<file path="src/rtl/key_scan.sv">
// key_scan: debounced reader for active-low push buttons.
//
// Each key runs through its own slice: a two-flop synchronizer, a stability
// counter that accepts a new level only after it has been held unchanged for
// DEBOUNCE_CYCLES synchronized cycles, and a hold counter that emits a single
// long-press pulse LONG_CYCLES cycles after the press is accepted.
//
// Parameters
//   NUM_KEYS         number of independent keys (1..8)
//   DEBOUNCE_CYCLES  consecutive stable cycles needed to accept a level (>= 2)
//   LONG_CYCLES      cycles after key_press before key_long fires (>= 1)
//
// Ports
//   clk          system clock
//   nrst         asynchronous active-low reset
//   key_n        raw key pins, asynchronous, 0 = pressed
//   key_level    debounced level, 1 = pressed
//   key_press    one-cycle pulse when an accepted level goes 0 -> 1
//   key_release  one-cycle pulse when an accepted level goes 1 -> 0
//   key_long     one-cycle pulse, at most once per press, after LONG_CYCLES held
//
// All outputs are registered; nothing reaches an output combinationally from
// key_n. Slices share no state, so simultaneous activity on several keys gives
// simultaneous, independent pulses.

module key_scan #(
  parameter int NUM_KEYS        = 4,
  parameter int DEBOUNCE_CYCLES = 1_000_000,
  parameter int LONG_CYCLES     = 100_000_000
) (
  input  logic                clk,
  input  logic                nrst,
  input  logic [NUM_KEYS-1:0] key_n,
  output logic [NUM_KEYS-1:0] key_level,
  output logic [NUM_KEYS-1:0] key_press,
  output logic [NUM_KEYS-1:0] key_release,
  output logic [NUM_KEYS-1:0] key_long
);

  localparam int DW = $clog2(DEBOUNCE_CYCLES + 1);
  localparam int LW = $clog2(LONG_CYCLES + 1);

  // Last count value before a differing level is accepted.
  localparam logic [DW-1:0] D_LAST = DW'(DEBOUNCE_CYCLES - 1);
  // Hold counter: the step L_LAST -> L_MAX fires key_long, then it saturates.
  localparam logic [LW-1:0] L_LAST = LW'(LONG_CYCLES - 1);
  localparam logic [LW-1:0] L_MAX  = LW'(LONG_CYCLES);

  for (genvar k = 0; k < NUM_KEYS; k++) begin : g_key
    logic          meta_q;     // first synchronizer stage
    logic          stable_q;   // second synchronizer stage, still active-low
    logic          sync;       // synchronized key, 1 = pressed
    logic [DW-1:0] dcnt;       // cycles the synchronized key has differed
    logic          level_q;
    logic          press_q;
    logic          release_q;
    logic [LW-1:0] lcnt;       // cycles held since the press was accepted
    logic          long_q;
    logic          accept;     // new level is accepted at this edge
    logic          release_now;

    // Both stages reset to the released state so a key held through reset is
    // seen as a fresh press once reset lifts.
    always_ff @(posedge clk or negedge nrst) begin
      if (!nrst) begin
        meta_q   <= 1'b1;
        stable_q <= 1'b1;
      end else begin
        meta_q   <= key_n[k];
        stable_q <= meta_q;
      end
    end

    assign sync        = ~stable_q;
    assign accept      = (sync != level_q) && (dcnt == D_LAST);
    assign release_now = accept && !sync;

    // Debounce: any cycle back at the current level throws away the count,
    // so only an unbroken run of DEBOUNCE_CYCLES differing cycles is accepted.
    always_ff @(posedge clk or negedge nrst) begin
      if (!nrst) begin
        dcnt      <= '0;
        level_q   <= 1'b0;
        press_q   <= 1'b0;
        release_q <= 1'b0;
      end else begin
        press_q   <= accept && sync;
        release_q <= release_now;
        if (sync == level_q) begin
          dcnt <= '0;
        end else if (accept) begin
          level_q <= sync;
          dcnt    <= '0;
        end else begin
          dcnt <= dcnt + 1'b1;
        end
      end
    end

    // Long press: the counter is held at zero while released, which covers
    // the press edge itself (level is still 0 there), so counting starts on
    // the cycle after the press and key_long lands exactly LONG_CYCLES later.
    // A release accepted on the same edge suppresses the pulse.
    always_ff @(posedge clk or negedge nrst) begin
      if (!nrst) begin
        lcnt   <= '0;
        long_q <= 1'b0;
      end else begin
        long_q <= level_q && !release_now && (lcnt == L_LAST);
        if (!level_q || release_now) begin
          lcnt <= '0;
        end else if (lcnt < L_MAX) begin
          lcnt <= lcnt + 1'b1;
        end
      end
    end

    assign key_level[k]   = level_q;
    assign key_press[k]   = press_q;
    assign key_release[k] = release_q;
    assign key_long[k]    = long_q;
  end

endmodule

</file>
<file path="config.mk">
export PLATFORM = asap7
export DESIGN_NAME = key_scan
export DESIGN_NICKNAME = d
export VERILOG_FILES = /design/src/rtl/key_scan.sv
export SDC_FILE = /design/constraint.sdc
export NUM_CORES = 1
export LEC_CHECK = 0
export BUFFER_PORTS_ARGS = -buffer_cell BUFx2_ASAP7_75t_R
export CAP_MARGIN = 20
export CORE_UTILIZATION = 30
export CORNER = TC
export CTS_CLUSTER_SIZE = 12
export DETAILED_ROUTE_END_ITERATION = 8
export PLACE_DENSITY = 0.5
export RECOVER_POWER = 25
export SYNTH_ARGS = -nofsm -noshare
export SYNTH_HDL_FRONTEND = slang
export SYNTH_SLANG_ARGS = --single-unit
</file>
<file path="constraint.sdc">
# times in ps, capacitances in fF
create_clock -name clk -period 1130 [get_ports clk]
set_input_delay 56.5 -clock clk [delete_from_list [all_inputs] [get_ports clk]]
set_output_delay 56.5 -clock clk [all_outputs]
set_load 2 [all_outputs]
</file>
==> results of run 1 <==
## cells in the final DEF, fill, tap and decap left out, types with 18 or more instances in the layout
master,count
XOR2x2,26
OR4x1,43
AND2x2,60
XNOR2x2,23
OR3x1,71
BUFx2,30
OA211x2,22
NAND2x1,67
NOR2x1,31
BUFx16f,18
AND4x1,27
OR2x2,40
OR5x1,30
TIEHIx1,212
DFFASRHQNx1,212
OAI21x1,47
INVx1,94
AO21x1,23
AND3x1,106
## worst min path at each step
stage	start	slack, ps	cells past startpoint	end
finish	key_n[2]	5	3	g_key[2].meta_q
global route	key_n[2]	0.06	3	g_key[2].meta_q
CTS	key_n[2]	0.8	3	g_key[2].meta_q
detailed placement	g_key[1].meta_q	47	1	g_key[1].stable_q
global placement	g_key[1].meta_q	47	1	g_key[1].stable_q
floorplan	nrst	30	0	g_key[0].meta_q
## power by group
part | internal [mW] | switching [mW]
Combinational | 0.00319 | 0.0117
Sequential | 0.125 | 0.00172
Clock | 0.118 | 0.0819
## tightest hold or removal path: stages
cell   delay, ps
BUFx2         15
BUFx2         17
BUFx2         17
## metrics by stage
stage	worst slack, ps	total power, mW	instances	utilization	instance area [sq um]
2_1_floorplan	754.5	0.1386	1240	-	166.3
3_3_place_gp	696.3	0.1442	1383	0.3272	169.5
3_5_place_dp	693.6	0.1442	1383	0.3272	169.5
4_1_cts	693.4	0.3472	1414	0.3407	176.5
5_1_grt	677.2	0.3555	1414	0.3406	176.4
6_report	691.3	0.3416	1414	0.3406	176.4
## final cells by class
class / count / area, sq um
well taps: 168 / 4.899
clock buffers: 21 / 6.299
fillers: 2430 / 341.6
clock inverters: 1 / 0.07290
repair buffers: 31 / 2.391
tie cells: 212 / 9.273
multi-input cells: 675 / 69.04
flip-flops and latches: 212 / 80.37
inverters: 94 / 4.112
## what timing repair did
action | CTS | global route
endpoints found under the setup margin | 0 | 0
resized for setup | 0 | 0
hold endpoints to repair | 40 | 0
hold buffers | 9 | 0
## layer usage
metal,part of all wire,up-vias,GRT usage
M1,-,3767,-
M2,0.44,5690,0.1240
M3,0.48,257,0.1045
M4,0.047,37,0.01148
M5,0.024,0,0.008901
M6,0,0,0
M7,0,-,0
## sequential cells by signal (all words and copies together) (netlist names)
signal,count
g_key.long_q,4
g_key.lcnt,108
g_key.dcnt,80
g_key.press_q,4
g_key.release_q,4
g_key.level_q,4
g_key.stable_q,4
g_key.meta_q,4
## logic make-up after synthesis
kind of cell | after synthesis | synth area share
AOI/OAI and AO/OA | 127 | 0.09096
xor gates and xnor gates | 50 | 0.05114
buffers and inverters | 141 | 0.04864
DFF | 212 | 0.5116
other | 1 | 0.0002784
and+or+nand+nor | 498 | 0.2974
==> key figures, run 1 <==
Status
  – Status: finished, violations left
  – Failing checks: capacitance limit, slew limit

Synthesis
  – Synthesized flop and latch total: 212
  – Register area share after synthesis: 0.5116
  – Largest cells by area after synthesis: DFFASRHQNx1 51%, AND3x1 5.9%, OR3x1 4.0%
  – Dominant cell type by area after synthesis: DFFASRHQNx1
  – Synthesized netlist cell count: 1029
  – Count leader, synth: DFFASRHQNx1
  – Warnings, synthesis: 1
  – Post-synth ARST share: 1.000
  – Post-Syn Area: 157.1 sq um
  – Avg Cell Area, Syn: 0.1527 sq um
  – Dominant synthesized flop cell: DFFASRHQNx1
  – Synth top area share: 0.5116
  – Number of distinct library cells after synthesis: 32
  – Top cells by count, synth: 212 x DFFASRHQNx1, 106 x AND3x1, 94 x INVx1

Route
  – DR vias: 9751
  – Number of remaining DRC errors: 0
  – Drt pass-1 iters: 4
  – Routed wl M4: 124 um
  – Drt initial violations: approximately 240
  – Drt total wl: 2629 um
  – DRT M2 WL: about 1200 um
  – WL M3: between 1000 and 1500 um
  – Wire per inst: 1.859 um
  – Final ANT Viol Nets: 0
  – Vias per cell: 6.896

Critical path
  – Reg2reg path depth: 6
  – Slowest cell on crit path: NAND2x1
  – CP Data Arrival Time: 506 ps
  – R2r setup slk: 691 ps
  – Critical Path Fanout Max: 25
  – Crit. End Element: flop
  – Cell mode on critical path: OR5x1
  – Critical path data required time: 1197 ps
  – WS Path Type: reg -> reg
  – CP Cell Sequence: OR4x1 -> OR5x1 -> OR3x1 -> NAND2x1 -> OR5x1 -> AND3x1
  – RR Endpoint: g_key[2].lcnt[9]
  – Critical path's largest stage delay: 110 ps
  – Worst r2r src: g_key[2].lcnt[22]
  – Worst setup path end: g_key[2].lcnt[9]
  – Buffers and inverters on the worst path: 0
  – Crit start category: flop
  – CP Depth: 6
  – CP Launch Point: g_key[2].lcnt[22]
  – Worst path top cell family by delay: simple AND/OR/NAND/NOR gates

Timing
  – Fmax: roughly 2300 MHz
  – Fin. max-slew vios: 108
  – Clock period minus worst slack: 438.7 ps
  – Worst slew pin tran: 516.2 ps
  – Relative slew slack: -0.6133
  – Clock skew: 8.086 ps
  – Final Hold Viols: 0
  – Setup TNS: 0 ps
  – Part of the cycle the worst path needs: 0.3882
  – Hold_ws: 4.902 ps
  – RSZ-0062 raised after global routing: no
  – Setup Viol. Count Final: 0

Final layout
  – Fraction of layout cells with a size suffix above 1: 0.1926
  – Synthesis-to-finish area growth: 12.33%
  – Antenna diodes: 0
  – Nets: 1253

Clocking
  – # H-tree levels: 1
  – CTS tree: done
  – # clock sinks: 212
  – Total CTS buffers: 21
  – Root buf cell: BUFx8
  – Worst skew pair latency: 88 ps
  – Clk pin slew, worst setup/hold paths: 12 ps
  – Setup bufs post-CTS: 0
  – Clock Path Buffers: 3

Place
  – Routability cong.: approximately 0.53
  – Port Buffers: 21
  – DP Wirelength: 1662 um

Die
  – Row count: 84
  – Chip Height: 24.88 um
  – Initial Util: 0.3032
  – IO Count: 22
  – Core area: 518.1 sq um
  – Die width: about 25 um
  – Die area: between 600 and 700 sq um

GRT
  – Total track usage: 0.05117
  – First-pass GRT wire length: between 4000 and 5000 um
  – GRT overflow: 0
  – Vias in the first global route: 9009
  – Largest net degree at the start of global routing: 108

Power and ir drop
  – Max IR drop VDD: between 0.7 and 0.8 mV
  – Pwr dens: 1936 nW/um^2
  – Leak pwr: roughly 120 nW

Min path
  – Worst Hold Class: in -> reg

Job
  – Max_cap viols: 1
Note: power is estimated with default switching activity, not from simulation.
==> inputs of run 2 (changes only) <==
Settings changed: PLACE_DENSITY 0.5 to 0.52.
Clock period 1130 ps to 390 ps, I/O delays scaled along.
==> key figures, run 2 (synthesized netlist as in run 1, its figures left out) <==
Timing
  – Final Hold Viols: 0 (unchanged)
  – Relative slew slack: -0.08580 (+0.5275)
  – Clock skew: 8.187 ps (+0.1011 ps)
  – Hold_ws: 19.07 ps (+14.17 ps)
  – Fin. max-slew vios: 55 (-49%)
  – Setup TNS: 0 ps (unchanged)
  – RSZ-0062 raised after global routing: no
  – Part of the cycle the worst path needs: 0.9566 (+0.5684)
  – Fmax: 2680 MHz (+18%)
  – Clock period minus worst slack: 373.1 ps (-65.59 ps)
  – Setup Viol. Count Final: 0 (unchanged)
  – Worst slew pin tran: 347.5 ps (-168.8 ps)

Final layout
  – Finished Cell Area: 182.1 sq um (+3.2%)
  – Reg with most FFs: g_key.lcnt
  – Antenna diodes: 0 (unchanged)
  – Post-route insts no fill: 1479 (+4.6%)
  – Synthesis-to-finish area growth: 15.92%
  – Fraction of layout cells with a size suffix above 1: 0.2342 (+0.04156)
  – # fillers: 2441 (+0.45%)
  – Largest regs: g_key.lcnt (108), g_key.dcnt (80)
  – Nets: 1318 (+5.2%)
  – Final core utilization: 0.3515 (+0.01089)
  – Commonest cells after routing, fill and taps aside: 212 x DFFASRHQNx1, 212 x TIEHIx1, 106 x AND3x1
  – Max reg flops: 108 (unchanged)

GRT
  – M3 usage: 0.1073 (+0.002754)
  – M2 Resource Use GR: 0.1276 (+0.003565)
  – Most Crowded Layer GR: M2
  – Total track usage: 0.05246 (+0.001293)
  – First-pass GRT wire length: 4444 um (+2.3%)
  – Largest net degree at the start of global routing: 68 (-37%)
  – GRT M4 Usage: 0.01098 (-0.0005020)
  – Vias in the first global route: 9318 (+3.4%)
  – GRT overflow: 0 (unchanged)

Die
  – Core area: 518.1 sq um (unchanged)
  – Die width: 24.88 um (unchanged)
  – Initial Util: 0.3032 (unchanged)
  – Chip Height: 24.88 um (unchanged)
  – Die area: 619.1 sq um (unchanged)
  – IO Count: 22 (unchanged)
  – Row count: 84 (unchanged)

Place
  – Routability cong.: 0.5505 (+4.3%)
  – DP Area: 174.0 sq um (+2.6%)
  – Port Buffers: 21 (unchanged)
  – Placed instance count: 1433 (+3.6%)
  – DP Wirelength: 1817 um (+9.3%)

Critical path
  – Reg2reg path depth: 6 (unchanged)
  – CP Data Arrival Time: 440 ps (-66 ps)
  – Crit start category: flop
  – Critical path data required time: 457 ps (-740 ps)
  – Crit. End Element: flop
  – Critical Path Fanout Max: 16 (-36%)
  – WS Path Type: reg -> reg

Clocking
  – # clock sinks: 212 (unchanged)
  – Setup bufs post-CTS: 0 (unchanged)
  – Root buf cell: BUFx8
  – # H-tree levels: 1 (unchanged)
  – Clk pin slew, worst setup/hold paths: 12 ps (about the same)
  – Total CTS buffers: 21 (unchanged)
  – Clock Path Buffers: 3 (unchanged)
  – CTS tree: done
  – Worst skew pair latency: 87 ps (about the same)

Min path
  – Worst Hold Class: in -> reg
  – WHS Path Cells: 6 (+3)

Route
  – Drt pass-1 iters: 4 (unchanged)
  – Final ANT Viol Nets: 0 (unchanged)
  – Number of remaining DRC errors: 0 (unchanged)
  – Drt initial violations: 228 (-3.8%)
  – DR vias: 10.08k (+3.4%)
  – Vias per cell: 6.815 (-1.2%)
  – Wire per inst: 1.816 um (-2.3%)
  – Drt total wl: 2686 um (+2.2%)

Status
  – Failing checks: slew limit
  – Status: finished, violations left

Power and ir drop
  – Sw Ratio: 0.2790 (about the same)
  – Sw power: 0.2775 mW (+190%)
  – Seq pwr share: 0.369 (-0.003)
  – Combinational share of power: 0.050 (+0.006)
  – Pwr dens: 5463 nW/um^2 (+180%)
  – Leak pwr: 130.6 nW (+8.9%)
  – Internal: 0.7171 mW (+190%)
  – Clock Power Share: 0.581 (-0.003)
  – Max IR drop VDD: 2.462 mV (+220%)

Job
  – Max_cap viols: 0 (-1)
==> run 2: final timing paths <==
check / start / slack (ps) / to
max: g_key[1].lcnt[22] / 17 / g_key[1].lcnt[0]
min: key_n[3] / 19 / g_key[3].meta_q
max reg2reg: g_key[1].lcnt[22] / 17 / g_key[1].lcnt[0]
min reg2reg: g_key[2].meta_q / 40 / g_key[2].stable_q
max in group asynchronous: nrst / 170 / g_key[3].stable_q
min in group asynchronous: nrst / 27 / g_key[1].lcnt[24]
==> run 2: per-layer routing <==
layer | share of wire | wire, um
M7 | 0 | 0
M6 | 0 | 0
M5 | 0.023 | 63
M4 | 0.048 | 129
M3 | 0.49 | 1327
M2 | 0.43 | 1165
==> run 2: power by group through the flow <==
stage	clock network (mW)	logic (mW)	registers, mW
detailed placement	0	0.0472	0.374
CTS	0.593	0.0517	0.367
global placement	0	0.0470	0.374
floorplan	0	0.0267	0.375
global route	0.614	0.0546	0.367
finish	0.578	0.0501	0.367
==> run 2: final cells by class <==
cell class              instances  area (sq um)  share of cell area
well taps                     168         4.899             0.02690
multi-input cells             675         69.28              0.3805
inverters                      94         4.112             0.02258
tie cells                     212         9.273             0.05092
clock buffers                  21         6.299             0.03459
flip-flops and latches        212         80.37              0.4413
repair buffers                 96         7.786             0.04276
clock inverters                 1       0.07290           0.0004004
==> run 2: timing repair <==
action,4_1_cts,5_1_grt
setup endpoints to repair,0,7
hold buffers,24,0
endpoints found under the hold margin,72,0
==> run 2: worst max-delay path: stages (launching register included) <==
cell and delay (ps):
DFFASRHQNx1 65, OR4x1 53, OR5x1 55, OR5x2 75, AND3x4 50, XNOR2x2 34
AND2x2 19
==> run 2: through the flow <==
stage	power (mW)	setup WS, ps
after floorplan	0.4013	14.50
after global placement	0.4209	18.20
after detailed placement	0.4211	12.48
after CTS	1.011	10.58
after global routing	1.036	8.874
final	0.9947	16.93
==> inputs of run 3 (changes only) <==
Settings changed: CORE_UTILIZATION 30 to 39, CTS_CLUSTER_SIZE 12 to unset, PLACE_DENSITY 0.52 to 0.62, SETUP_SLACK_MARGIN set to 30.0.
==> key figures, run 3 (synthesized netlist as in run 1, its figures left out) <==
Timing
  – Fmax: 2791 MHz (+4.1%)
  – Setup TNS: 0 ps (unchanged)
  – RSZ-0062 raised after global routing: yes
  – Hold_ws: 22.67 ps (+3.596 ps)
  – Worst slew pin tran: 196.7 ps (-150.8 ps)
  – Part of the cycle the worst path needs: 0.9186 (-0.03801)
  – Setup ws final: 31.75 ps (+14.82 ps)
  – Clock skew: 7.805 ps (-0.3829 ps)
  – Relative slew slack: 0.3854 (+0.4712)
  – Fin. max-slew vios: 0 (-100%)
  – Final Hold Viols: 0 (unchanged)
  – Clock period minus worst slack: 358.3 ps (-14.82 ps)
  – Setup Viol. Count Final: 0 (unchanged)

Route
  – Vias per cell: 6.856 (+0.59%)
  – Drt initial violations: 197 (-14%)
  – DR vias: 10.30k (+2.2%)
  – WL M3: 1339 um (+0.90%)
  – DRT M2 WL: 1096 um (-5.9%)
  – Drt total wl: 2655 um (-1.2%)
  – Routed wl M4: 153 um (+19%)
  – Wire per inst: 1.768 um (-2.7%)
  – Final ANT Viol Nets: 0 (unchanged)
  – Number of remaining DRC errors: 0 (unchanged)
  – Drt pass-1 iters: 4 (unchanged)

Die
  – Core area: 400.3 sq um (-23%)
  – Die width: 22.07 um (-11%)
  – Die area: 487.0 sq um (-21%)
  – IO Count: 22 (unchanged)
  – Chip Height: 22.07 um (-11%)
  – Row count: 74 (-12%)
  – Initial Util: 0.3924 (+0.08922)

Critical path
  – Crit. End Element: flop
  – Slowest cell on crit path: OR5x1
  – WS Path Type: reg -> reg
  – CP Cell Sequence: OR4x1 -> OR5x1 -> OR5x1 -> BUFx3 -> NAND3x1 -> OR4x1 -> AND3x1
  – Crit start category: flop
  – Critical path data required time: 470 ps (+13 ps)
  – CP Data Arrival Time: 438 ps (-2 ps)
  – Critical Path Fanout Max: 4 (-12)
  – Critical path's largest stage delay: 69 ps (-6 ps)

Clocking
  – Clock Path Buffers: 3 (unchanged)
  – # clock sinks: 212 (unchanged)
  – Total CTS buffers: 27 (+29%)
  – # H-tree levels: 1 (unchanged)
  – Worst skew pair latency: 100 ps (+13 ps)
  – CTS tree: done
  – Clk pin slew, worst setup/hold paths: 15 ps (+3 ps)
  – Root buf cell: BUFx4

GRT
  – GRT overflow: 0 (unchanged)
  – Largest net degree at the start of global routing: 44 (-35%)
  – Total track usage: 0.06638 (+0.01392)
  – Vias in the first global route: 9505 (+2.0%)
  – First-pass GRT wire length: 4435 um (-0.20%)

Final layout
  – Fraction of layout cells with a size suffix above 1: 0.2600 (+0.02580)
  – Largest regs: g_key.lcnt (108), g_key.dcnt (80)
  – Post-route insts no fill: 1502 (+1.6%)
  – Commonest cells after routing, fill and taps aside: 212 x DFFASRHQNx1, 212 x TIEHIx1, 106 x AND3x1
  – Final core utilization: 0.4588 (+0.1074)
  – Reg with most FFs: g_key.lcnt
  – Antenna diodes: 0 (unchanged)
  – Max reg flops: 108 (unchanged)
  – Finished Cell Area: 183.7 sq um (+0.86%)
  – Synthesis-to-finish area growth: 16.92%
  – Nets: 1343 (+1.9%)

Place
  – DP Area: 173.3 sq um (-0.37%)
  – Placed instance count: 1411 (-1.5%)
  – Routability cong.: 0.5326 (-3.3%)
  – DP Wirelength: 1769 um (-2.6%)
  – Port Buffers: 21 (unchanged)
  – Place WS: 26.92 ps (+14.44 ps)

Min path
  – Worst Hold Class: in -> reg

Power and ir drop
  – Total power: 0.9573 mW (-3.8%)
  – Leak pwr: 132.8 nW (+1.6%)
  – Max IR drop VDD: 2.398 mV (-2.6%)
  – Pwr dens: 5212 nW/um^2 (-4.6%)

Job
  – Max_cap viols: 0 (unchanged)

Status
  – Status: finished clean
-- run 3: final cells by class --
class                   instances  area [sq um]
inverters                      94         4.112
repair buffers                115         9.390
flip-flops and latches        212         80.37
clock buffers                  46         6.736
multi-input cells             675         69.47
well taps                     148         4.316
fillers                      2048         216.6
tie cells                     212         9.273
-- run 3: critical path: cells and delay by family, from the launching register on --
kind | cells | cell delay [ps]
flops | 1 | 61
simple gates | 6 | 243
buf+inv | 1 | 34
-- run 3: worst paths after layout --
check | start | endpoint | slack [ps] | depth (start not counted)
worst max-delay path | g_key[1].lcnt[22] | g_key[1].lcnt[25] | 32 | 7
max in group asynchronous | nrst | g_key[0].dcnt[3] | 204 | 8
worst max register to register | g_key[1].lcnt[22] | g_key[1].lcnt[25] | 32 | 7
worst min-delay path | key_n[3] | g_key[3].meta_q | 23 | 7
worst min register to register | g_key[1].meta_q | g_key[1].stable_q | 44 | 1
min in group asynchronous | nrst | g_key[1].lcnt[22] | 44 | 7
-- run 3: routing by layer --
| metal | share of wire | vias up | track usage |
|---|---|---|---|
| M1 | - | 3963 | - |
| M2 | 0.41 | 5928 | 0.1611 |
| M3 | 0.50 | 352 | 0.1361 |
| M4 | 0.058 | 54 | 0.01457 |
| M5 | 0.025 | 0 | 0.01298 |
| M6 | 0 | 0 | 0 |
| M7 | 0 | - | 0 |
-- run 3: repair_timing --
item                                   in CTS  in global routing
cloned                                      0                  0
endpoints found under the hold margin     156                  0
hold buffers                               32                  0
setup buffers                               3                 10
pin swaps                                   1                  5
setup endpoints to repair                   2                 24
-- run 3: where the power goes --
part / switching, mW / leakage [nW] / total [mW] / internal, mW
combinational: 0.0367 / 93.8 / 0.0507 / 0.0139
sequential: 0.00411 / 30.2 / 0.366 / 0.361
clock: 0.223 / 8.82 / 0.541 / 0.318
